Note: the PDK is modified. The flow below ran on ASAP7 with modified .lib files, in which the cells' delays, pin capacitances and power were randomly rescaled. The results are therefore not those of the original ASAP7. The other PDK files (.lef, .gds, wire RC) are unchanged.

File: config.mk
export PLATFORM = asap7
export DESIGN_NAME = psum_resolver
export DESIGN_NICKNAME = d
export VERILOG_FILES = /design/src/rtl/psum_resolver.sv
export SDC_FILE = /design/constraint.sdc
export NUM_CORES = 1
export LEC_CHECK = 0
export BUFFER_PORTS_ARGS = -buffer_cell BUFx2_ASAP7_75t_R
export CORE_ASPECT_RATIO = 0.75
export CORE_MARGIN = 2.5
export CORE_UTILIZATION = 59
export CORNER = TC
export CTS_BUF_LIST = BUFx2_ASAP7_75t_R BUFx4_ASAP7_75t_R BUFx8_ASAP7_75t_R
export CTS_CLUSTER_DIAMETER = 50
export CTS_CLUSTER_SIZE = 30
export DETAILED_ROUTE_END_ITERATION = 16
export HOLD_SLACK_MARGIN = 12.0
export PLACE_DENSITY = 0.85
export SETUP_SLACK_MARGIN = 30.0
export SLEW_MARGIN = 20
export SYNTH_ARGS = -nofsm -noshare
export SYNTH_HDL_FRONTEND = slang
export SYNTH_SLANG_ARGS = --single-unit
export TC_NLDM_LIB_FILES = /design/modified/asap7sc7p5t_AO_RVT_TT_nldm_211120.lib /design/modified/asap7sc7p5t_INVBUF_RVT_TT_nldm_220122.lib /design/modified/asap7sc7p5t_OA_RVT_TT_nldm_211120.lib /design/modified/asap7sc7p5t_SIMPLE_RVT_TT_nldm_211120.lib /design/modified/asap7sc7p5t_SEQ_RVT_TT_nldm_220123.lib
export TNS_END_PERCENT = 30
File: constraint.sdc
# times in ps, capacitances in fF
create_clock -name clk -period 455 [get_ports clk]
set_clock_uncertainty 15 [all_clocks]
set_input_delay 45.5 -clock clk [delete_from_list [all_inputs] [get_ports clk]]
set_output_delay 45.5 -clock clk [all_outputs]
set_load 5 [all_outputs]
File: src/rtl/psum_resolver.sv
// Resolves a carry-save partial-sum pair into one two's-complement word with a
// chunked multi-cycle carry-propagate adder, then rounds, shifts and saturates to 16 bits.
`timescale 1ns/1ps
module psum_resolver #(
    parameter int ARRAYSIZE = 16,
    parameter int CHUNK     = 8,
    parameter int SHIFT     = 0
) (
    input  logic                 clk,
    input  logic                 rst,
    input  logic                 in_valid,
    output logic                 in_ready,
    input  logic [ARRAYSIZE+15:0] psum0,
    input  logic [ARRAYSIZE+15:0] psum1,
    output logic                 out_valid,
    input  logic                 out_ready,
    output logic [ARRAYSIZE+15:0] sum_full,
    output logic [15:0]          result,
    output logic                 sat
);
    localparam int BUS    = ARRAYSIZE + 16;
    localparam int NCHUNK = (BUS + CHUNK - 1) / CHUNK;
    localparam int PADW   = NCHUNK * CHUNK;
    localparam int KW     = (NCHUNK > 1) ? $clog2(NCHUNK) : 1;

    localparam logic        [BUS:0] ONE  = (BUS+1)'(1);
    localparam logic signed [BUS:0] RND  = $signed((ONE << SHIFT) >> 1);
    localparam logic signed [BUS:0] MAXV = (BUS+1)'(32767);
    localparam logic signed [BUS:0] MINV = (BUS+1)'(-32768);

    typedef enum logic [1:0] {IDLE, ADD, OUT} state_t;

    state_t                  state_q, state_d;
    logic                    accept;
    logic                    last;
    logic [KW-1:0]           k_q;
    logic                    carry_q;
    logic [PADW-1:0]         a_p0, b_p0;
    logic [PADW-CHUNK-1:0]   acc_p0;
    logic [CHUNK:0]          chunk_sum;
    logic [PADW-1:0]         full_p0;

    // Sign-extend one bit first so the half-LSB rounding add can never wrap.
    function automatic logic [16:0] round_sat(input logic signed [BUS-1:0] s);
        logic signed [BUS:0] r;
        r = {s[BUS-1], s};
        r = (r + RND) >>> SHIFT;
        if (r > MAXV)
            return {1'b1, 16'h7fff};
        else if (r < MINV)
            return {1'b1, 16'h8000};
        return {1'b0, r[15:0]};
    endfunction

    assign last      = (k_q == KW'(NCHUNK - 1));
    assign chunk_sum = {1'b0, a_p0[CHUNK-1:0]} + {1'b0, b_p0[CHUNK-1:0]}
                     + {{CHUNK{1'b0}}, carry_q};
    assign full_p0   = {chunk_sum[CHUNK-1:0], acc_p0};

    always_comb begin
        state_d  = state_q;
        in_ready = 1'b0;
        accept   = 1'b0;
        case (state_q)
            IDLE: begin
                in_ready = 1'b1;
                if (in_valid) begin
                    accept  = 1'b1;
                    state_d = ADD;
                end
            end
            ADD: begin
                if (last)
                    state_d = OUT;
            end
            OUT: begin
                in_ready = out_ready;
                if (out_ready) begin
                    if (in_valid) begin
                        accept  = 1'b1;
                        state_d = ADD;
                    end else begin
                        state_d = IDLE;
                    end
                end
            end
            default: state_d = IDLE;
        endcase
    end

    // Stage p0: operands shift down one chunk per cycle, resolved chunks enter acc_p0 from the top.
    always_ff @(posedge clk) begin
        if (accept) begin
            a_p0 <= PADW'(psum0);
            b_p0 <= PADW'(psum1);
        end else if (state_q == ADD) begin
            a_p0   <= a_p0 >> CHUNK;
            b_p0   <= b_p0 >> CHUNK;
            acc_p0 <= full_p0[PADW-1:CHUNK];
        end
    end

    // Stage p1: output registers are loaded on the edge that resolves the top chunk.
    always_ff @(posedge clk) begin
        if (rst) begin
            state_q   <= IDLE;
            k_q       <= '0;
            carry_q   <= 1'b0;
            out_valid <= 1'b0;
            sum_full  <= '0;
            result    <= '0;
            sat       <= 1'b0;
        end else begin
            state_q <= state_d;
            if (accept) begin
                k_q     <= '0;
                carry_q <= 1'b0;
            end else if (state_q == ADD) begin
                k_q     <= last ? '0 : k_q + KW'(1);
                carry_q <= chunk_sum[CHUNK];
            end
            if (state_q == ADD && last) begin
                out_valid     <= 1'b1;
                sum_full      <= full_p0[BUS-1:0];
                {sat, result} <= round_sat($signed(full_p0[BUS-1:0]));
            end else if (state_q == OUT && out_ready) begin
                out_valid <= 1'b0;
            end
        end
    end

endmodule

File: asap7_excerpts/config.mk
# Some lines of asap7/config.mk
# A value set with ?= is a default, which the design's own settings replace.
export DONT_USE_CELLS          = *x1p*_ASAP7* *xp*_ASAP7*
export DONT_USE_CELLS          += SDF* ICG*
export IO_PLACER_H             ?= M4
export IO_PLACER_V             ?= M5
export PLACE_DENSITY ?= 0.60
export MIN_ROUTING_LAYER       ?= M2
export MIN_CLK_ROUTING_LAYER   ?= M4
export MAX_ROUTING_LAYER       ?= M7
File: asap7_excerpts/tech.lef
# Some lines of asap7/lef/asap7_tech_1x_201209.lef
LAYER M2
  TYPE ROUTING ;
  DIRECTION HORIZONTAL ;
  WIDTH 0.018 ;
  PITCH 0.045 0.036 ;
END M2
LAYER M3
  TYPE ROUTING ;
  DIRECTION VERTICAL ;
  PITCH 0.036 ;
  WIDTH 0.018 ;
END M3
LAYER M4
  TYPE ROUTING ;
  DIRECTION HORIZONTAL ;
  PITCH 0.048 ;
  WIDTH 0.024 ;
END M4
LAYER M5
  TYPE ROUTING ;
  DIRECTION VERTICAL ;
  PITCH 0.048 ;
  WIDTH 0.024 ;
END M5
LAYER M6
  TYPE ROUTING ;
  DIRECTION HORIZONTAL ;
  PITCH 0.064 ;
  WIDTH 0.032 ;
END M6
LAYER M7
  TYPE ROUTING ;
  DIRECTION VERTICAL ;
  PITCH 0.064 ;
  WIDTH 0.032 ;
  TYPE ROUTING ;
  DIRECTION VERTICAL ;
END M7
# Some lines of asap7/lef/asap7sc7p5t_28_R_1x_220121a.lef
SITE asap7sc7p5t
  CLASS CORE ;
  SIZE 0.054 BY 0.270 ;
END asap7sc7p5t
File: asap7_excerpts/setRC.tcl
# Some lines of asap7/setRC.tcl
# kohm/um and fF/um, for estimates until the routed wires are extracted.
set_layer_rc -layer M2 -resistance 4.62311E-02 -capacitance 1.84542E-01
set_layer_rc -layer M3 -resistance 3.63251E-02 -capacitance 1.53955E-01
set_layer_rc -layer M4 -resistance 2.03083E-02 -capacitance 1.89434E-01
set_layer_rc -layer M5 -resistance 1.93005E-02 -capacitance 1.71593E-01
set_layer_rc -layer M6 -resistance 1.18619E-02 -capacitance 1.76146E-01
set_layer_rc -layer M7 -resistance 1.25311E-02 -capacitance 1.47030E-01
set_wire_rc -signal -resistance 3.23151E-02 -capacitance 1.73323E-01
set_wire_rc -clock -resistance 5.13971E-02 -capacitance 1.44549E-01
File: asap7_excerpts/modified/cells.lib
/* modified .lib (not the original values) */
/* Excerpt of the modified library that the flow read. Cells: for some kinds of gate, the type with
   the most instances after synthesis (run 1). It also covers part of the worst setup path after
   synthesis (run 1). Delay tables are given for some arcs of that path, cut to the rows and columns
   near its slews and loads. Of an arc's conditions, only those that set its delay on the path are
   kept. The other tables are samples, cut to their first index points. All files have the units and
   conditions of the first. Other cells, attributes and tables are omitted. */
/* /design/modified/asap7sc7p5t_AO_RVT_TT_nldm_211120.lib (modified) */
library (asap7sc7p5t_AO_RVT_TT_nldm_211120) {
  delay_model : table_lookup;
  capacitive_load_unit (1,ff);
  leakage_power_unit : "1pW";
  time_unit : "1ps";
  voltage_unit : "1V";
  input_threshold_pct_fall : 50;
  input_threshold_pct_rise : 50;
  nom_voltage : 0.7;
  output_threshold_pct_fall : 50;
  output_threshold_pct_rise : 50;
  slew_lower_threshold_pct_fall : 10;
  slew_lower_threshold_pct_rise : 10;
  slew_upper_threshold_pct_fall : 90;
  slew_upper_threshold_pct_rise : 90;
  lu_table_template (delay_template_7x7_x1) {
    variable_1 : input_net_transition;
    variable_2 : total_output_net_capacitance;
  }
  power_lut_template (power_template_7x7_x1) {
    variable_1 : input_transition_time;
    variable_2 : total_output_net_capacitance;
  }
  cell (AO21x1_ASAP7_75t_R) {
    area : 0.08748;
    leakage_power () {
      value : 99.4931;
    }
    pin (Y) {
      direction : output;
      function : "(A1 * A2) + (B)";
      timing () {
        related_pin : "A1";
        timing_sense : positive_unate;
        timing_type : combinational;
        cell_rise (delay_template_7x7_x1) {
          index_1 ("5, 10, 20");
          index_2 ("0.72, 1.44, 2.88");
          values ( \
            "12.6214, 15.0986, 19.6001", \
            "13.46, 15.9361, 20.4334", \
            "15.0005, 17.4792, 21.9856" \
          );
        }
      }
      internal_power () {
        related_pin : "B";
        when : "(!A1 * !A2)";
        rise_power (power_template_7x7_x1) {
          index_1 ("5, 10");
          index_2 ("0.72, 1.44");
          values ( \
            "0.068729, 0.0714857", \
            "0.0659002, 0.0685012" \
          );
        }
      }
    }
    pin (A1) {
      direction : input;
      capacitance : 0.556025;
    }
    pin (A2) {
      direction : input;
      capacitance : 0.57002;
    }
    pin (B) {
      direction : input;
      capacitance : 0.570737;
    }
  }
}
/* /design/modified/asap7sc7p5t_INVBUF_RVT_TT_nldm_220122.lib (modified) */
library (asap7sc7p5t_INVBUF_RVT_TT_nldm_211120) {
  lu_table_template (delay_template_7x7_x1) {
    variable_1 : input_net_transition;
    variable_2 : total_output_net_capacitance;
  }
  power_lut_template (power_template_7x7_x1) {
    variable_1 : input_transition_time;
    variable_2 : total_output_net_capacitance;
  }
  cell (BUFx2_ASAP7_75t_R) {
    area : 0.0729;
    leakage_power () {
      value : 92.7697;
    }
    pin (Y) {
      direction : output;
      function : "A";
      timing () {
        related_pin : "A";
        timing_sense : positive_unate;
        timing_type : combinational;
        cell_rise (delay_template_7x7_x1) {
          index_1 ("20, 40");
          index_2 ("5.76, 11.52");
          values ( \
            "17.6597, 24.1023", \
            "20.7888, 27.2591" \
          );
        }
      }
    }
    pin (A) {
      direction : input;
      capacitance : 0.721277;
    }
  }
  cell (INVx1_ASAP7_75t_R) {
    area : 0.04374;
    leakage_power () {
      value : 27.1142;
    }
    pin (Y) {
      direction : output;
      function : "!A";
      timing () {
        related_pin : "A";
        timing_sense : negative_unate;
        timing_type : combinational;
        cell_fall (delay_template_7x7_x1) {
          index_1 ("10, 20, 40, 80, 160");
          index_2 ("1.44, 2.88");
          values ( \
            "8.43247, 12.3145", \
            "11.1007, 15.2734", \
            "14.7928, 20.4041", \
            "19.6859, 27.5532", \
            "25.9283, 36.8234" \
          );
        }
      }
      internal_power () {
        related_pin : "A";
        rise_power (power_template_7x7_x1) {
          index_1 ("5, 10, 20");
          index_2 ("0.72, 1.44, 2.88");
          values ( \
            "0.0778086, 0.0798445, 0.0812198", \
            "0.0743917, 0.0763123, 0.0769005", \
            "0.0731936, 0.0744077, 0.0768211" \
          );
        }
      }
    }
    pin (A) {
      direction : input;
      capacitance : 0.650924;
    }
  }
}
/* /design/modified/asap7sc7p5t_OA_RVT_TT_nldm_211120.lib (modified) */
library (asap7sc7p5t_OA_RVT_TT_nldm_211120) {
  lu_table_template (delay_template_7x7_x1) {
    variable_1 : input_net_transition;
    variable_2 : total_output_net_capacitance;
  }
  cell (OA211x2_ASAP7_75t_R) {
    area : 0.11664;
    leakage_power () {
      value : 71.3007;
    }
    pin (Y) {
      direction : output;
      function : "(A1 * B * C) + (A2 * B * C)";
    }
    pin (A1) {
      direction : input;
      capacitance : 0.58571;
    }
    pin (A2) {
      direction : input;
      capacitance : 0.62029;
    }
    pin (B) {
      direction : input;
      capacitance : 0.472574;
    }
    pin (C) {
      direction : input;
      capacitance : 0.485345;
    }
  }
  cell (OA221x2_ASAP7_75t_R) {
    area : 0.23328;
    pin (Y) {
      direction : output;
      function : "(A1 * B1 * C) + (A1 * B2 * C) + (A2 * B1 * C) + (A2 * B2 * C)";
      timing () {
        related_pin : "A1";
        timing_sense : positive_unate;
        timing_type : combinational;
        when : "(!A2 * B1 * B2 * C)";
        cell_fall (delay_template_7x7_x1) {
          index_1 ("5, 10");
          index_2 ("1.44, 2.88");
          values ( \
            "33.8338, 37.5061", \
            "34.9967, 38.6733" \
          );
        }
      }
    }
    pin (A1) {
      direction : input;
      capacitance : 1.03926;
    }
    pin (A2) {
      direction : input;
      capacitance : 1.11373;
    }
    pin (B1) {
      direction : input;
      capacitance : 1.01711;
    }
    pin (B2) {
      direction : input;
      capacitance : 1.09507;
    }
    pin (C) {
      direction : input;
      capacitance : 1.07775;
    }
  }
}
/* /design/modified/asap7sc7p5t_SIMPLE_RVT_TT_nldm_211120.lib (modified) */
library (asap7sc7p5t_SIMPLE_RVT_TT_nldm_211120) {
  lu_table_template (delay_template_7x7_x1) {
    variable_1 : input_net_transition;
    variable_2 : total_output_net_capacitance;
  }
  cell (AND3x1_ASAP7_75t_R) {
    area : 0.08748;
    leakage_power () {
      value : 49.3724;
    }
    pin (Y) {
      direction : output;
      function : "(A * B * C)";
    }
    pin (A) {
      direction : input;
      capacitance : 0.813862;
    }
    pin (B) {
      direction : input;
      capacitance : 0.763161;
    }
    pin (C) {
      direction : input;
      capacitance : 0.76216;
    }
  }
  cell (AND4x1_ASAP7_75t_R) {
    area : 0.10206;
    pin (Y) {
      direction : output;
      function : "(A * B * C * D)";
      timing () {
        related_pin : "D";
        timing_sense : positive_unate;
        timing_type : combinational;
        cell_rise (delay_template_7x7_x1) {
          index_1 ("10, 20, 40");
          index_2 ("0.72, 1.44, 2.88, 5.76");
          values ( \
            "21.0429, 23.9133, 28.7302, 37.2071", \
            "22.1182, 24.9839, 29.7976, 38.2693", \
            "23.9128, 26.8164, 31.6469, 40.1377" \
          );
        }
      }
    }
    pin (A) {
      direction : input;
      capacitance : 0.820576;
    }
    pin (B) {
      direction : input;
      capacitance : 0.762479;
    }
    pin (C) {
      direction : input;
      capacitance : 0.75804;
    }
    pin (D) {
      direction : input;
      capacitance : 0.783535;
    }
  }
  cell (FAx1_ASAP7_75t_R) {
    area : 0.20412;
    pin (CON) {
      direction : output;
      function : "(!A * !B) + (!A * !CI) + (!B * !CI)";
    }
    pin (SN) {
      direction : output;
      function : "(A * B * !CI) + (A * !B * CI) + (!A * B * CI) + (!A * !B * !CI)";
      timing () {
        related_pin : "CI";
        timing_sense : positive_unate;
        timing_type : combinational;
        when : "(!A * B)";
        cell_fall (delay_template_7x7_x1) {
          index_1 ("20, 40, 80");
          index_2 ("1.44, 2.88, 5.76");
          values ( \
            "48.1342, 72.3792, 119.715", \
            "53.641, 77.8552, 125.032", \
            "63.8282, 89.0666, 136.17" \
          );
        }
      }
    }
    pin (A) {
      direction : input;
      capacitance : 1.95485;
    }
    pin (B) {
      direction : input;
      capacitance : 2.13648;
    }
    pin (CI) {
      direction : input;
      capacitance : 1.59907;
    }
  }
  cell (MAJx2_ASAP7_75t_R) {
    area : 0.13122;
    leakage_power () {
      value : 163.212;
    }
    pin (Y) {
      direction : output;
      function : "(A * B) + (A * C) + (B * C)";
    }
    pin (A) {
      direction : input;
      capacitance : 0.639451;
    }
    pin (B) {
      direction : input;
      capacitance : 1.20665;
    }
    pin (C) {
      direction : input;
      capacitance : 1.02614;
    }
  }
  cell (NAND2x1_ASAP7_75t_R) {
    area : 0.08748;
    leakage_power () {
      value : 72.076;
    }
    pin (Y) {
      direction : output;
      function : "(!A) + (!B)";
      timing () {
        related_pin : "B";
        timing_sense : negative_unate;
        timing_type : combinational;
        cell_fall (delay_template_7x7_x1) {
          index_1 ("10, 20, 40");
          index_2 ("0.72, 1.44");
          values ( \
            "5.37486, 6.78117", \
            "6.74243, 8.65181", \
            "8.51644, 11.1535" \
          );
        }
      }
    }
    pin (A) {
      direction : input;
      capacitance : 1.17832;
    }
    pin (B) {
      direction : input;
      capacitance : 1.17849;
    }
  }
  cell (NOR2x1_ASAP7_75t_R) {
    area : 0.08748;
    leakage_power () {
      value : 48.4171;
    }
    pin (Y) {
      direction : output;
      function : "(!A * !B)";
    }
    pin (A) {
      direction : input;
      capacitance : 1.48201;
    }
    pin (B) {
      direction : input;
      capacitance : 1.50543;
    }
  }
  cell (NOR3x1_ASAP7_75t_R) {
    area : 0.16038;
    pin (Y) {
      direction : output;
      function : "(!A * !B * !C)";
      timing () {
        related_pin : "C";
        timing_sense : negative_unate;
        timing_type : combinational;
        cell_rise (delay_template_7x7_x1) {
          index_1 ("10, 20, 40");
          index_2 ("0.72, 1.44, 2.88");
          values ( \
            "12.2738, 14.9228, 20.1397", \
            "14.3748, 17.1155, 22.3537", \
            "17.1471, 20.2472, 25.9805" \
          );
        }
      }
    }
    pin (A) {
      direction : input;
      capacitance : 1.94744;
    }
    pin (B) {
      direction : input;
      capacitance : 1.89175;
    }
    pin (C) {
      direction : input;
      capacitance : 1.8281;
    }
  }
  cell (OR3x1_ASAP7_75t_R) {
    area : 0.08748;
    leakage_power () {
      value : 82.9807;
    }
    pin (Y) {
      direction : output;
      function : "(A) + (B) + (C)";
      timing () {
        related_pin : "C";
        timing_sense : positive_unate;
        timing_type : combinational;
        cell_fall (delay_template_7x7_x1) {
          index_1 ("40, 80, 160");
          index_2 ("0.72, 1.44, 2.88");
          values ( \
            "34.1534, 37.708, 43.5553", \
            "39.3284, 43.0341, 49.0844", \
            "46.9882, 50.95, 57.3345" \
          );
        }
      }
    }
    pin (A) {
      direction : input;
      capacitance : 0.65066;
    }
    pin (B) {
      direction : input;
      capacitance : 0.608368;
    }
    pin (C) {
      direction : input;
      capacitance : 0.608683;
    }
  }
  cell (XNOR2x2_ASAP7_75t_R) {
    area : 0.16038;
    leakage_power () {
      value : 210.518;
    }
    pin (Y) {
      direction : output;
      function : "(A * B) + (!A * !B)";
      timing () {
        related_pin : "A";
        timing_sense : positive_unate;
        timing_type : combinational;
        when : "B";
        cell_rise (delay_template_7x7_x1) {
          index_1 ("5, 10, 20");
          index_2 ("1.44, 2.88");
          values ( \
            "13.183, 15.4078", \
            "13.8781, 16.1026", \
            "15.2315, 17.4487" \
          );
        }
      }
    }
    pin (A) {
      direction : input;
      capacitance : 1.06992;
    }
    pin (B) {
      direction : input;
      capacitance : 1.03438;
    }
  }
}
/* /design/modified/asap7sc7p5t_SEQ_RVT_TT_nldm_220123.lib (modified) */
library (asap7sc7p5t_SEQ_RVT_TT_nldm_220123) {
  lu_table_template (delay_template_7x7) {
    variable_1 : input_net_transition;
    variable_2 : total_output_net_capacitance;
  }
  power_lut_template (passive_power_template_7x1) {
    variable_1 : input_transition_time;
  }
  cell (DFFHQNx1_ASAP7_75t_R) {
    area : 0.2916;
    leakage_power () {
      value : 197.574;
    }
    pin (QN) {
      direction : output;
      function : "IQN";
      timing () {
        related_pin : "CLK";
        timing_sense : non_unate;
        timing_type : rising_edge;
        cell_rise (delay_template_7x7) {
          index_1 ("5, 10");
          index_2 ("0.72, 1.44, 2.88, 5.76");
          values ( \
            "24.8494, 27.432, 31.6383, 38.6913", \
            "25.764, 28.3495, 32.5567, 39.6088" \
          );
        }
      }
    }
    pin (CLK) {
      direction : input;
      capacitance : 0.636146;
      internal_power () {
        when : "(!D * !QN)";
        fall_power (passive_power_template_7x1) {
          index_1 ("5, 10");
          values ( \
            "0.344302, 0.342243" \
          );
        }
      }
    }
    pin (D) {
      direction : input;
      capacitance : 0.748821;
    }
    ff (IQN,IQNN) {
      clocked_on : "CLK";
      next_state : "!D";
    }
  }
}
(results with the modified .lib)
; ---- Word-level counts from Yosys, hierarchy flattened
; Cells that the tools add are included.
[totals]
regBits = 143
input_bits = 68
out_inout_bits = 51
wordCells = 53
[classes]
n_addsub = 3
magnitude_cmp = 2
eq_ne = 6
muxes = 23
n_bitwise = 1
n_reduce_logical = 8
[op_table]
columns = cell, n
row1 = $mux W32, 4
row2 = $mux W17, 3
row3 = $gt A32 B16 Y1 const B, 1
row4 = $lt A32 B16 Y1 const B, 1
row5 = $add A8 B8 Y9, 1
row6 = $add A9 B1 Y9, 1
row7 = $mux W1, 9
row8 = $mux W2, 4
row9 = $ne A2 B2 Y1 const B, 3
row10 = $pmux W2 S3, 1
row11 = $eq A2 B2 Y1 const B, 2
row12 = $pmux W1 S2, 2
row13 = $reduce_bool A2 Y1, 2
row14 = $reduce_and A3 Y1, 1
row15 = $add A2 B1 Y2 const B, 1
row16 = $eq A2 B1 Y1 const B, 1
row17 = $logic_and A1 B1 Y1, 2
row18 = $logic_not A2 Y1, 1
row19 = $reduce_and A2 Y1, 1
row20 = $reduce_or A2 Y1, 1
row21 = $not A1 Y1, 1

; ---- Longest topological paths before layout
; Gate-level depths: netlist (run 1).
[logic_depth]
word_depth = 8
mapped_depth = 12
ltp_nobuf = 10

; ---- Least setup slack after synthesis (run 1)
; OpenSTA, ideal clock, no wires.
[synth_timing]
path_type = register to register
start = register carry_q
end = register sat
setup_ps = 3.3
t_arrival_ps = 355.5
required_ps = 436.7
setup_slack_ps = 81.2
path_stages_with_launch = 12
path_buffers = 1
synth_period_minus_slack_ps = 373.8
cell_sequence = DFFHQNx1 > INVx1 > FAx1 > INVx1 > FAx1 > OR3x1 > NOR3x1 > AND4x1 > BUFx2 > AND4x1 > NAND2x1 > OA221x2
[synth_via]
elab_chain_cells = 7
word_cells_on_any_way = 9
classes_between = add/sub: 1 / order compare: 2 / mux: 6
[synth_rtl]
columns = item, line_no
row1 = from (decl), 37  ; logic carry_q;
row2 = from (signal assigned), 120  ; carry_q <= chunk_sum[CHUNK];
row3 = $add A9 B1 Y9 (*), 57  ; + {{CHUNK{1'b0}}, carry_q};
row4 = $lt A32 B16 Y1, 50  ; else if (r < MINV)
row5 = $mux W1, 50
row6 = $mux W1, 48  ; if (r > MAXV)
row7 = $mux W1, 122  ; if (state_q == ADD && last) begin
row8 = $mux W1, 105  ; if (rst) begin
row9 = $mux W17 (*), 52  ; return {1'b0, r[15:0]};
row10 = to (signal assigned), 125  ; {sat, result} <= round_sat($signed(full_p0[BUS-1:0]));
row11 = to (decl), 19  ; output logic sat
; Mark *: on every way between the ends. The rest lies on a longest branch, timed or not. The select of a mux whose other input is x is not followed.
; A chain may end at the register's enable or synchronous reset.

; ---- Final worst setup path (run 1)
; Ends and elaborated chain as after synthesis.

; ---- The excerpt's cells in the synthesized netlist (run 1)
[synth_cell_usage]
columns = cell_type, n, area_um2
row1 = DFFHQNx1, 142, 41.407
row2 = INVx1, 120, 5.249
row3 = BUFx2, 48, 3.499
row4 = AO21x1, 47, 4.112
row5 = NAND2x1, 44, 3.849
row6 = OA211x2, 35, 4.082
row7 = AND3x1, 35, 3.062
row8 = NOR2x1, 27, 2.362
row9 = OR3x1, 27, 2.362
row10 = XNOR2x2, 5, 0.802
row11 = MAJx2, 5, 0.656
row12 = AND4x1, 4, 0.408
row13 = FAx1, 2, 0.408
row14 = NOR3x1, 2, 0.321
row15 = OA221x2, 1, 0.233
row16 = types not in the excerpt (24), 160, 21.345
row17 = total, 704, 94.158

; ---- Slew, load and delay along the worst setup path after synthesis (run 1)
; OpenSTA, ideal clock, no wires.
[synth_path_start]
path_type = register to register
launch_clock_arrival_ps = 0.0
[synth_arcs]
columns = cell_type, pins, edge_in_out, in_slew_ps, fanout, load_cap_fF, arc_delay_ps
row1 = DFFHQNx1, CLK to QN, rise to rise, 0.0, 2, 1.46, 26.6
row2 = INVx1, A to Y, rise to fall, 13.3, 1, 1.95, 10.7
row3 = FAx1, A to CON, fall to rise, 13.4, 4, 3.81, 40.9
row4 = INVx1, A to Y, rise to fall, 74.3, 1, 1.60, 19.8
row5 = FAx1, CI to SN, fall to fall, 22.4, 4, 3.23, 78.8
row6 = OR3x1, C to Y, fall to fall, 60.9, 1, 1.83, 42.1
row7 = NOR3x1, C to Y, fall to rise, 20.0, 1, 0.78, 14.6
row8 = AND4x1, D to Y, rise to rise, 16.4, 7, 5.29, 36.5
row9 = BUFx2, A to Y, rise to rise, 36.6, 10, 7.64, 22.4
row10 = AND4x1, D to Y, rise to rise, 20.9, 1, 1.18, 24.0
row11 = NAND2x1, B to Y, rise to fall, 12.9, 1, 1.03, 6.4
row12 = OA221x2, A1 to Y, fall to fall, 7.4, 1, 0.74, 32.6
[synth_path_end]
t_arrival_ps = 355.5
required_ps = 436.7
setup_slack_ps = 81.2

(results with the modified .lib)
==> results.txt, run 1 <==
----------------------------------------------------
[Run status]
  Status ... complete, no violations

[Pwr]
  PwrDens ... 8122 mW/mm^2
  Maximum VDD drop ... 0.003282 V
  Leakage power of the design ... 69.93 nW

[Setup path]
  Worst reg2reg path depth ... 11
  Slowest library cell on the worst path ... FAx1_ASAP7_75t_R
  Family with the most delay on the worst path ... simple AND/OR/NAND/NOR gates
  Slowest stage delay, CP ... 70 ps
  Depth of the critical timing path with buffers and inverters included ... 11
  Critical path capture point type ... flip-flop
  Kind of critical path ... reg2reg
  Setup crit start kind ... flip-flop
  Series of cell instances along the critical path ... INVx1 > FAx1 > INVx1 > FAx1 > BUFx3 > OR3x1 > NOR3x1 > AND4x1 > AND4x1 > NAND2x1 > OA221x2
  Maximum fanout along the worst path ... 16
  Critical Path RT ... 481 ps
  Data arrival time of the critical path ... 424 ps
  Critical path buffer and inverter count ... 3

[Floorplanning]
  Std cell rows ... 39
  Floorplan die width ... 19.59 microns
  Die H ... 15.94 microns
  IO Count ... 119
  DIE AREA ... 312.2 sq um
  Effective utilization at floorplan ... 61.56%
  Core area ... 153.0 sq um

[Yosys]
  Synth warnings ... 1
  Area leader, netlist ... DFFHQNx1_ASAP7_75t_R
  Seq/Total Area, Yosys ... 43.98%
  Count of cell types in the netlist ... 39
  Mapped Nets ... 774
  Top post-synthesis cells by count ... DFFHQNx1_ASAP7_75t_R (142), INVx1_ASAP7_75t_R (120), BUFx2_ASAP7_75t_R (48)
  Ys async rst share ... 0%
  Largest cells by area after synthesis ... DFFHQNx1_ASAP7_75t_R (44%), INVx1_ASAP7_75t_R (5.6%), AO21x1_ASAP7_75t_R (4.4%), OA211x2_ASAP7_75t_R (4.3%), NAND2x1_ASAP7_75t_R (4.1%)
  Count leader, synth ... DFFHQNx1_ASAP7_75t_R
  Top_reg_cell synth ... DFFHQNx1_ASAP7_75t_R
  Synthesized area ... 94.16 sq um
  Area share of the leading cell type in the synthesized netlist ... 43.98%
  Mean Syn Cell Area ... 0.1337 sq um
  Syn Inst Count ... 704
  Synthesized flop and latch total ... 142

[Timing]
  Transition at the pin with the smallest max-transition slack ... 209.1 ps
  Max Transition Viols Final ... 0
  Clock period minus worst slack ... 398.1 ps
  Post-route setup TNS ... 0 ps
  Final period utilization ... 87.50%
  Count of final hold-check violations ... 0
  Setup repair after global routing missed its margin ... no
  Worst slew margin relative to its limit ... 34.65%
  Final count of negative-setup-slack endpoints ... 0
  Achievable Freq ... 2.512 GHz
  Hold Slack ... 13.00 ps

[Route]
  Post-detailed-routing wire length ... 2242 microns
  Wire length per cell ... 2.292 microns
  DRC violations left ... 0
  First DRT Iteration DRCs ... 274
  Total iterations of the first detailed-routing run ... 4
  Routed vias ... 7372
  Count of nets left with antenna violations after detail routing ... 0
  Number of vias per cell after detailed routing ... 7.538

[Final layout]
  Fraction of layout cells with a size suffix above 1 ... 40.11%
  Area growth syn-to-layout ... 19.54%
  ANT cells ... 0
  Fill cells ... 672
  Nets ... 957

[Clocking]
  Maximum number of buffers from clock root to sink ... 2
  Cell at the root of the clock tree ... BUFx4_ASAP7_75t_R
  CTS sink count ... 142
  Insertion delay to the later sink of the worst-skew pair ... 48 ps
  Clock slew at reported path FFs ... 11 ps
  Clock H-tree levels ... 4
  Clock tree from TritonCTS ... built
  Number of buffers inserted during clock tree synthesis ... 17
  Number of resized instances in the post-cts repair step ... 0

[Job]
  Max-capacitance violation count ... 0

[Global route]
  Vias in the first global route ... 6769
  Largest net degree at the start of global routing ... 73
  Global-route wire length before repair ... 3452 microns
  Remaining global-route overflow ... 0
  Global Route Usage Sum ... 8.475%

[Placed design]
  HPWL after detailed placement ... 1534 microns
  Placer Congestion ... 0.6085
  Port-buffer cells ... 118

[Hold path]
  Worst Hold Path Cells ... 3
  Worst hold-check path type ... in2reg

----------------------------------------------------
power breakdown:
group / leakage [nW] / switching, mW / total, mW / internal [mW]
Clock: 3.35 / 0.181 / 0.280 / 0.0987
Combinational: 39.1 / 0.183 / 0.279 / 0.0959
Sequential: 27.5 / 0.0741 / 0.356 / 0.281
registers in the layout (all words and copies together), names as in the netlist:
register   count
state_q        2
carry_q        1
a_p0          32
sat            1
acc_p0        24
out_valid      1
sum_full      32
k_q            2
b_p0          32
result        15
through the flow:
step | worst slack, ps | power [mW] | cell area, sq um | cells | util [%]
final | 56.88 | 0.9142 | 112.6 | 978 | 73.59
after global routing | 39.92 | 0.9420 | 112.6 | 978 | 73.59
after CTS | 45.42 | 0.9074 | 112.4 | 976 | 73.48
after detailed placement | 49.58 | 0.6183 | 101.1 | 851 | 66.11
after global placement | 62.16 | 0.6095 | 101.1 | 851 | 66.11
after floorplan | 81.17 | 0.5893 | 94.16 | 704 | -
cell usage in the layout (no fill, tap or decap), types with 5 or more instances in the layout:
cell                  instances
OA21x2_ASAP7_75t_R           26
AO221x2_ASAP7_75t_R          16
BUFx8_ASAP7_75t_R            16
AOI211x1_ASAP7_75t_R         16
NOR2x1_ASAP7_75t_R           27
AO32x1_ASAP7_75t_R           26
DFFHQNx1_ASAP7_75t_R        142
BUFx2_ASAP7_75t_R           212
BUFx3_ASAP7_75t_R             8
AND3x1_ASAP7_75t_R           35
AOI21x1_ASAP7_75t_R           7
INVx2_ASAP7_75t_R             5
AO21x1_ASAP7_75t_R           47
INVx1_ASAP7_75t_R           121
AO221x1_ASAP7_75t_R          25
XOR2x2_ASAP7_75t_R            5
OA211x2_ASAP7_75t_R          35
AND2x2_ASAP7_75t_R            7
MAJx2_ASAP7_75t_R             5
OR3x1_ASAP7_75t_R            27
XNOR2x2_ASAP7_75t_R           5
NAND2x1_ASAP7_75t_R          44
routing by layer:
layer | wire length, microns | up-vias | track usage, % | part of all wire [%]
M7 | 0 | - | 0 | 0
M6 | 0 | 0 | 0 | 0
M5 | 113 | 0 | 2.643 | 5.0
M4 | 333 | 106 | 3.909 | 15
M3 | 1022 | 615 | 16.28 | 46
M2 | 773 | 3852 | 18.58 | 34
M1 | - | 2799 | - | -
cells by family after synthesis:
kind of cell | synth area share, %
AO/OA/AOI/OAI | 27.28
AND/OR/NAND/NOR | 15.16
XOR/XNOR | 2.075
flip-flops | 43.98
adder cells (fa/ha/maj) | 1.130
buffers and inverters | 10.37
cell type report:
class                           count  area (sq um)  area share, %
Clock buffer                       17         2.901          2.578
Clock inverter                     15         1.589          1.412
Inverter                          120         5.249          4.663
Multi-Input combinational cell    386         42.98          38.19
Sequential cell                   142         41.41          36.79
Tap cell                           78         2.274          2.021
Timing Repair Buffer              220         16.15          14.35
worst paths after layout:
check | end | slack, ps | from
max | sat | 57 | carry_q
min reg2reg | acc_p0[15] | 25 | acc_p0[15]
min | a_p0[4] | 13 | psum0[4]
max reg2reg | sat | 57 | carry_q
timing repair:
| action | 4_1_cts | 5_1_grt |
|---|---|---|
| hold buffers | 93 | 1 |
| setup endpoints to repair | 0 | 3 |
| setup buffers | 0 | 1 |
| endpoints found under the hold margin | 63 | 1 |
tightest hold or removal path, cell delays in order:
cell and delay [ps]:
BUFx2_ASAP7_75t_R 8, AO32x1_ASAP7_75t_R 13, AO21x1_ASAP7_75t_R 14
No activity file was read; power rests on OpenSTA's default activity.
==> run 2: changes to the inputs <==
--- a/config.mk
+++ b/config.mk
@@ -6,16 +6,18 @@
 export NUM_CORES = 1
 export LEC_CHECK = 0
 export BUFFER_PORTS_ARGS = -buffer_cell BUFx2_ASAP7_75t_R
+export CELL_PAD_IN_SITES_DETAIL_PLACEMENT = 1
+export CELL_PAD_IN_SITES_GLOBAL_PLACEMENT = 1
 export CORE_ASPECT_RATIO = 0.75
 export CORE_MARGIN = 2.5
-export CORE_UTILIZATION = 59
+export CORE_UTILIZATION = 46
 export CORNER = TC
 export CTS_BUF_LIST = BUFx2_ASAP7_75t_R BUFx4_ASAP7_75t_R BUFx8_ASAP7_75t_R
 export CTS_CLUSTER_DIAMETER = 50
 export CTS_CLUSTER_SIZE = 30
 export DETAILED_ROUTE_END_ITERATION = 16
 export HOLD_SLACK_MARGIN = 12.0
-export PLACE_DENSITY = 0.85
+export PLACE_DENSITY = 0.84
 export SETUP_SLACK_MARGIN = 30.0
 export SLEW_MARGIN = 20
 export SYNTH_ARGS = -nofsm -noshare
(results with the modified .lib)
==> results.txt, run 2 (same netlist as run 1, synthesis figures left out) <==
----------------------------------------------------
[Floorplanning]
  Std cell rows ... 45 (+15%)
  IO Count ... 119 (unchanged)
  Effective utilization at floorplan ... 47.05% (-15 points)
  Core area ... 200.1 sq um (+31%)
  Floorplan die width ... 21.52 microns (+9.9%)
  DIE AREA ... 374.2 sq um (+20%)
  Die H ... 17.39 microns (+9.1%)

[Final layout]
  Final instance count without filler cells ... 1001 (+2.4%)
  Commonest cells after routing, fill and taps aside ... BUFx2_ASAP7_75t_R (223), DFFHQNx1_ASAP7_75t_R (142), INVx1_ASAP7_75t_R (120)
  Nets ... 970 (+1.4%)
  ANT cells ... 0 (unchanged)
  Top Registers ... a_p0: 32 flops, b_p0: 32 flops, sum_full: 32 flops
  Fill cells ... 1395 (+110%)
  Most common library cell in the layout ignoring fill and taps ... BUFx2_ASAP7_75t_R
  Fraction of layout cells with a size suffix above 1 ... 40.94% (+0.83 points)
  Area growth syn-to-layout ... 21.80%

[Global route]
  Global-route wire length before repair ... 3928 microns (+14%)
  Global Route Usage Sum ... 8.228% (-0.25 points)
  Largest net degree at the start of global routing ... 70 (-4.1%)
  Vias in the first global route ... 7127 (+5.3%)
  Remaining global-route overflow ... 0 (unchanged)

[Setup path]
  Critical path capture point type ... flip-flop
  Setup crit start kind ... flip-flop
  Kind of critical path ... reg2reg
  Data arrival time of the critical path ... 426 ps (about the same)
  Maximum fanout along the worst path ... 16 (unchanged)
  Critical Path RT ... 478 ps (-3 ps)

[Route]
  First DRT Iteration DRCs ... 254 (-7.3%)
  Wire length per cell ... 2.596 microns (+13%)
  DRC violations left ... 0 (unchanged)
  Number of vias per cell after detailed routing ... 7.515 (-0.30%)
  Routed vias ... 7523 (+2.0%)
  Total iterations of the first detailed-routing run ... 4 (unchanged)
  Post-detailed-routing wire length ... 2599 microns (+16%)
  Count of nets left with antenna violations after detail routing ... 0 (unchanged)

[Clocking]
  Number of resized instances in the post-cts repair step ... 0 (unchanged)
  Maximum number of buffers from clock root to sink ... 2 (unchanged)
  Clock slew at reported path FFs ... 13 ps (+2 ps)
  Insertion delay to the later sink of the worst-skew pair ... 48 ps (about the same)
  Cell at the root of the clock tree ... BUFx4_ASAP7_75t_R
  CTS sink count ... 142 (unchanged)
  Clock H-tree levels ... 4 (unchanged)
  Clock tree from TritonCTS ... built
  Number of buffers inserted during clock tree synthesis ... 17 (unchanged)

[Timing]
  Achievable Freq ... 2.485 GHz (-1.1%)
  Transition at the pin with the smallest max-transition slack ... 169.6 ps (-39.49 ps)
  Worst slew margin relative to its limit ... 46.99% (+12 points)
  Count of final hold-check violations ... 0 (unchanged)
  Setup repair after global routing missed its margin ... no
  Final period utilization ... 88.46% (+0.96 points)
  Final count of negative-setup-slack endpoints ... 0 (unchanged)
  Clock period minus worst slack ... 402.5 ps (+4.356 ps)
  Post-route setup TNS ... 0 ps (unchanged)
  Max Transition Viols Final ... 0 (unchanged)
  Worst-case setup margin in the final layout ... 52.52 ps (-4.356 ps)

[Run status]
  Status ... complete, no violations

[Pwr]
  PwrDens ... 8230 mW/mm^2 (+1.3%)
  Maximum VDD drop ... 0.003190 V (-2.8%)
  Leakage power of the design ... 70.78 nW (+1.2%)

[Job]
  Max-capacitance violation count ... 0 (unchanged)

[Placed design]
  HPWL after detailed placement ... 1671 microns (+9.0%)
  Port-buffer cells ... 118 (unchanged)
  Dpl ws ... 49.35 ps (-0.2382 ps)
  Placer Congestion ... 0.5240 (-14%)
  Inst Count DP ... 864 (+1.5%)

[Hold path]
  Worst hold-check path type ... in2reg

----------------------------------------------------
run 2: cell count changes in the layout (fill, tap and decap cells not counted), sizes merged:
cell,change
BUF,+13
CKINVDC,+3
INV,-5
run 2: area by class of cell:
cell class                 instances  area [sq um]  area share, %
clock buffer                      17         2.901          2.530
clock inverter                    13         2.391          2.085
timing repair buffer             233         17.13          14.94
tap                               90         2.624          2.288
multi-input combinational        386         42.98          37.48
inverter                         120         5.249          4.577
sequential                       142         41.41          36.10
run 2: power by group:
part	switching, mW	total [mW]	internal (mW)	leakage, nW
logic	0.192	0.291	0.0985	39.8
registers	0.0741	0.355	0.281	27.5
clock network	0.196	0.298	0.102	3.55
total	0.463	0.944	0.481	70.8
run 2: per-stage QoR:
step / power [mW] / utilization [%] / hold slack (ps) / area [sq um]
floorplan: 0.5893 / - / 21.19 / 94.16
global placement: 0.6122 / 50.75 / 24.68 / 101.6
detailed placement: 0.6205 / 50.75 / 24.88 / 101.6
finish: 0.9439 / 57.31 / 13.95 / 114.7
CTS: 0.9282 / 57.01 / 12.22 / 114.1
global route: 0.9720 / 57.31 / 12.10 / 114.7
run 2: critical path, stage by stage, from the launching register on:
cell                  delay (ps)
DFFHQNx1_ASAP7_75t_R          30
INVx1_ASAP7_75t_R             11
FAx1_ASAP7_75t_R              46
INVx1_ASAP7_75t_R             23
FAx1_ASAP7_75t_R              72
BUFx3_ASAP7_75t_R             16
OR3x1_ASAP7_75t_R             33
NOR3x1_ASAP7_75t_R            16
AND4x1_ASAP7_75t_R            61
AND3x1_ASAP7_75t_R            24
AO32x1_ASAP7_75t_R            19
AO221x2_ASAP7_75t_R           21
run 2: timing repair:
action	in CTS	in global routing
hold buffers	99	6
setup buffers	0	2
endpoints found under the hold margin	65	6
endpoints found under the setup margin	0	13
run 2: final timing paths:
check	start	to	slack [ps]	cells after the start
min	psum0[23]	a_p0[23]	14	3
max reg2reg	carry_q	result[12]	53	11
max	carry_q	result[12]	53	11
min reg2reg	acc_p0[17]	acc_p0[17]	25	1
run 2: layer usage:
metal	global-route usage [%]	wire length (microns)
M7	0	0
M6	0	0
M5	3.006	144
M4	3.769	315
M3	16.29	1244
M2	17.00	895
==> run 3: changes to the inputs <==
--- a/config.mk
+++ b/config.mk
@@ -5,7 +5,7 @@
 export SDC_FILE = /design/constraint.sdc
 export NUM_CORES = 1
 export LEC_CHECK = 0
-export BUFFER_PORTS_ARGS = -buffer_cell BUFx2_ASAP7_75t_R
+export BUFFER_PORTS_ARGS = -buffer_cell BUFx3_ASAP7_75t_R
 export CELL_PAD_IN_SITES_DETAIL_PLACEMENT = 1
 export CELL_PAD_IN_SITES_GLOBAL_PLACEMENT = 1
 export CORE_ASPECT_RATIO = 0.75
==> constraint.sdc (replaced) <==
# times in ps, capacitances in fF
create_clock -name clk -period 455 [get_ports clk]
set_clock_uncertainty 15 [all_clocks]
set_input_delay 91 -clock clk [delete_from_list [all_inputs] [get_ports clk]]
set_output_delay 91 -clock clk [all_outputs]
set_load 5 [all_outputs]
(results with the modified .lib)
==> results.txt, run 3 (same netlist as run 1, synthesis figures left out) <==
----------------------------------------------------
[Final layout]
  Storage cell area ... 41.41 sq um (unchanged)
  Fill cells ... 1338 (-4.1%)
  Most common library cell in the layout ignoring fill and taps ... DFFHQNx1_ASAP7_75t_R
  Summed area of non-filler cells in the final layout ... 108.3 sq um (-5.6%)
  Fraction of layout cells with a size suffix above 1 ... 33.13% (-7.8 points)
  Nets ... 863 (-11%)
  Commonest cells after routing, fill and taps aside ... DFFHQNx1_ASAP7_75t_R (142), BUFx3_ASAP7_75t_R (125), INVx1_ASAP7_75t_R (122)
  Top Registers ... a_p0: 32 flops, b_p0: 32 flops, sum_full: 32 flops
  Area taken by multi-input logic gates ... 43.00 sq um (about the same)
  ANT cells ... 0 (unchanged)
  Utilization after layout ... 54.12% (-3.2 points)
  Area growth syn-to-layout ... 15.02%

[Timing]
  Worst-case setup margin in the final layout ... 59.96 ps (+7.441 ps)
  Worst slew margin relative to its limit ... 49.80% (+2.8 points)
  Setup repair after global routing missed its margin ... no
  Transition at the pin with the smallest max-transition slack ... 160.6 ps (-8.991 ps)
  Max Transition Viols Final ... 0 (unchanged)
  Achievable Freq ... 2.531 GHz (+1.9%)
  Final count of negative-setup-slack endpoints ... 0 (unchanged)
  Count of final hold-check violations ... 0 (unchanged)
  Hold Slack ... 23.98 ps (+10.03 ps)
  Final period utilization ... 86.82% (-1.6 points)
  Post-route setup TNS ... 0 ps (unchanged)
  Clock period minus worst slack ... 395.0 ps (-7.441 ps)

[Clocking]
  Hold Buf Count CTS ... 0 (-100%)
  Post-CTS setup buffers ... 0 (unchanged)
  Maximum number of buffers from clock root to sink ... 2 (unchanged)
  Insertion delay to the later sink of the worst-skew pair ... 48 ps (about the same)
  Clock slew at reported path FFs ... 11 ps (about the same)
  Number of buffers inserted during clock tree synthesis ... 17 (unchanged)
  CTS sink count ... 142 (unchanged)
  Cell at the root of the clock tree ... BUFx4_ASAP7_75t_R
  Clock tree from TritonCTS ... built
  Clock H-tree levels ... 4 (unchanged)

[Pwr]
  Maximum VDD drop ... 0.003281 V (+2.9%)
  Leakage power of the design ... 69.68 nW (-1.5%)
  Share of total power in sequential cells ... 38.7% (+1.1 points)
  Clk pwr share ... 32.0% (+0.4 points)
  PwrDens ... 8444 mW/mm^2 (+2.6%)
  Total internal power ... 473.1 uW (-1.6%)
  Net switching fraction of the power ... 48.26% (-0.77 points)
  Switching component of the power ... 441.3 uW (-4.6%)
  Logic gate share of total power ... 29.3% (-1.5 points)

[Placed design]
  Dpl ws ... 51.30 ps (+1.953 ps)
  Placer Congestion ... 0.5204 (-0.69%)
  HPWL after detailed placement ... 1676 microns (+0.26%)
  Placed cell area ... 103.3 sq um (+1.8%)
  Port-buffer cells ... 118 (unchanged)

[Route]
  Number of vias per cell after detailed routing ... 7.583 (+0.89%)
  Total iterations of the first detailed-routing run ... 4 (unchanged)
  Total M4 wirelength after detailed routing ... 287 microns (-8.9%)
  First DRT Iteration DRCs ... 257 (+1.2%)
  Count of nets left with antenna violations after detail routing ... 0 (unchanged)
  M2 routed wirelength after detailed routing ... 862 microns (-3.7%)
  Routed vias ... 6794 (-9.7%)
  Post-detailed-routing wire length ... 2269 microns (-13%)
  M3 wire length ... 998 microns (-20%)
  Wire length per cell ... 2.532 microns (-2.5%)
  DRC violations left ... 0 (unchanged)

[Setup path]
  RR Startpoint ... carry_q
  Critical path capture point type ... flip-flop
  Setup crit start kind ... flip-flop
  Data arrival time of the critical path ... 421 ps (-4 ps)
  Series of cell instances along the critical path ... INVx1 > FAx1 > INVx1 > FAx1 > OR3x1 > NOR3x1 > AND4x2 > AND4x1 > NAND2x1 > OA221x2
  Worst reg2reg path depth ... 10 (-1)
  Kind of critical path ... reg2reg
  Maximum fanout along the worst path ... 16 (unchanged)
  Slowest library cell on the worst path ... FAx1_ASAP7_75t_R
  End of the worst register-to-register path ... sat
  Register-to-Register Setup Slack ... 60 ps (+7 ps)
  Slowest stage delay, CP ... 87 ps (+15 ps)
  Critical Path RT ... 481 ps (+3 ps)

[Global route]
  Global-route wire length before repair ... 3507 microns (-11%)
  Largest net degree at the start of global routing ... 101 (+44%)
  Global Route Usage Sum ... 7.315% (-0.91 points)
  Remaining global-route overflow ... 0 (unchanged)
  Vias in the first global route ... 6587 (-7.6%)

[Floorplanning]
  DIE AREA ... 374.2 sq um (unchanged)
  Std cell rows ... 45 (unchanged)
  Floorplan die width ... 21.52 microns (unchanged)
  Core area ... 200.1 sq um (unchanged)
  IO Count ... 119 (unchanged)
  Die H ... 17.39 microns (unchanged)
  Effective utilization at floorplan ... 47.05% (unchanged)

[Hold path]
  Worst min-delay path endpoint ... acc_p0[16]
  Worst Hold Path Cells ... 1 (-2)
  Worst hold-check path type ... reg2reg
  Worst min-delay path startpoint ... acc_p0[16]

[Run status]
  Status ... complete, no violations

[Job]
  Max-capacitance violation count ... 0 (unchanged)

----------------------------------------------------
## run 3: power by group through the flow
stage	logic, mW	registers [mW]	clock network [mW]
final	0.268	0.354	0.293
after global routing	0.282	0.358	0.307
after CTS	0.266	0.354	0.296
after detailed placement	0.264	0.359	0
after global placement	0.257	0.358	0
after floorplan	0.247	0.343	0
## run 3: layout make-up
type                    instances  area share, %
clock inverters                15          1.885
clock buffers                  17          2.679
inverters                     120          4.847
multi-input cells             386          39.70
well taps                      90          2.423
repair buffers                126          10.23
flip-flops and latches        142          38.23
## run 3: how the worst max path moves through the flow
stage / end / start / depth (start not counted)
after floorplan: sat / carry_q / 11
after global placement: sat / carry_q / 10
after detailed placement: result[14] / a_p0[0] / 10
after CTS: sat / carry_q / 10
after global routing: sat / carry_q / 10
final: sat / carry_q / 10
## run 3: metal layers
metal / vias up / track usage [%] / share of wire, %
M1: 2611 / - / -
M2: 3622 / 15.92 / 38
M3: 455 / 13.27 / 44
M4: 106 / 4.029 / 13
M5: 0 / 2.675 / 5.3
M6: 0 / 0 / 0
M7: - / 0 / 0
## run 3: what timing repair did
| item | 4_1_cts | 5_1_grt |
|---|---|---|
| hold endpoints to repair | 0 | 0 |
| setup endpoints to repair | 0 | 1 |
| gates resized for setup | 0 | 1 |
## run 3: critical path, delay by kind of cell (launching register included)
kind	cells	cell delay, ps
compound gates	1	34
fa+ha+maj	2	131
simple gates	5	144
buf+inv	2	32
flops	1	29
## run 3: metrics by stage
| step | power [mW] | instances |
|---|---|---|
| after floorplan | 0.5893 | 704 |
| after global placement | 0.6151 | 864 |
| after detailed placement | 0.6225 | 864 |
| after CTS | 0.9164 | 896 |
| after global routing | 0.9472 | 896 |
| final | 0.9145 | 896 |
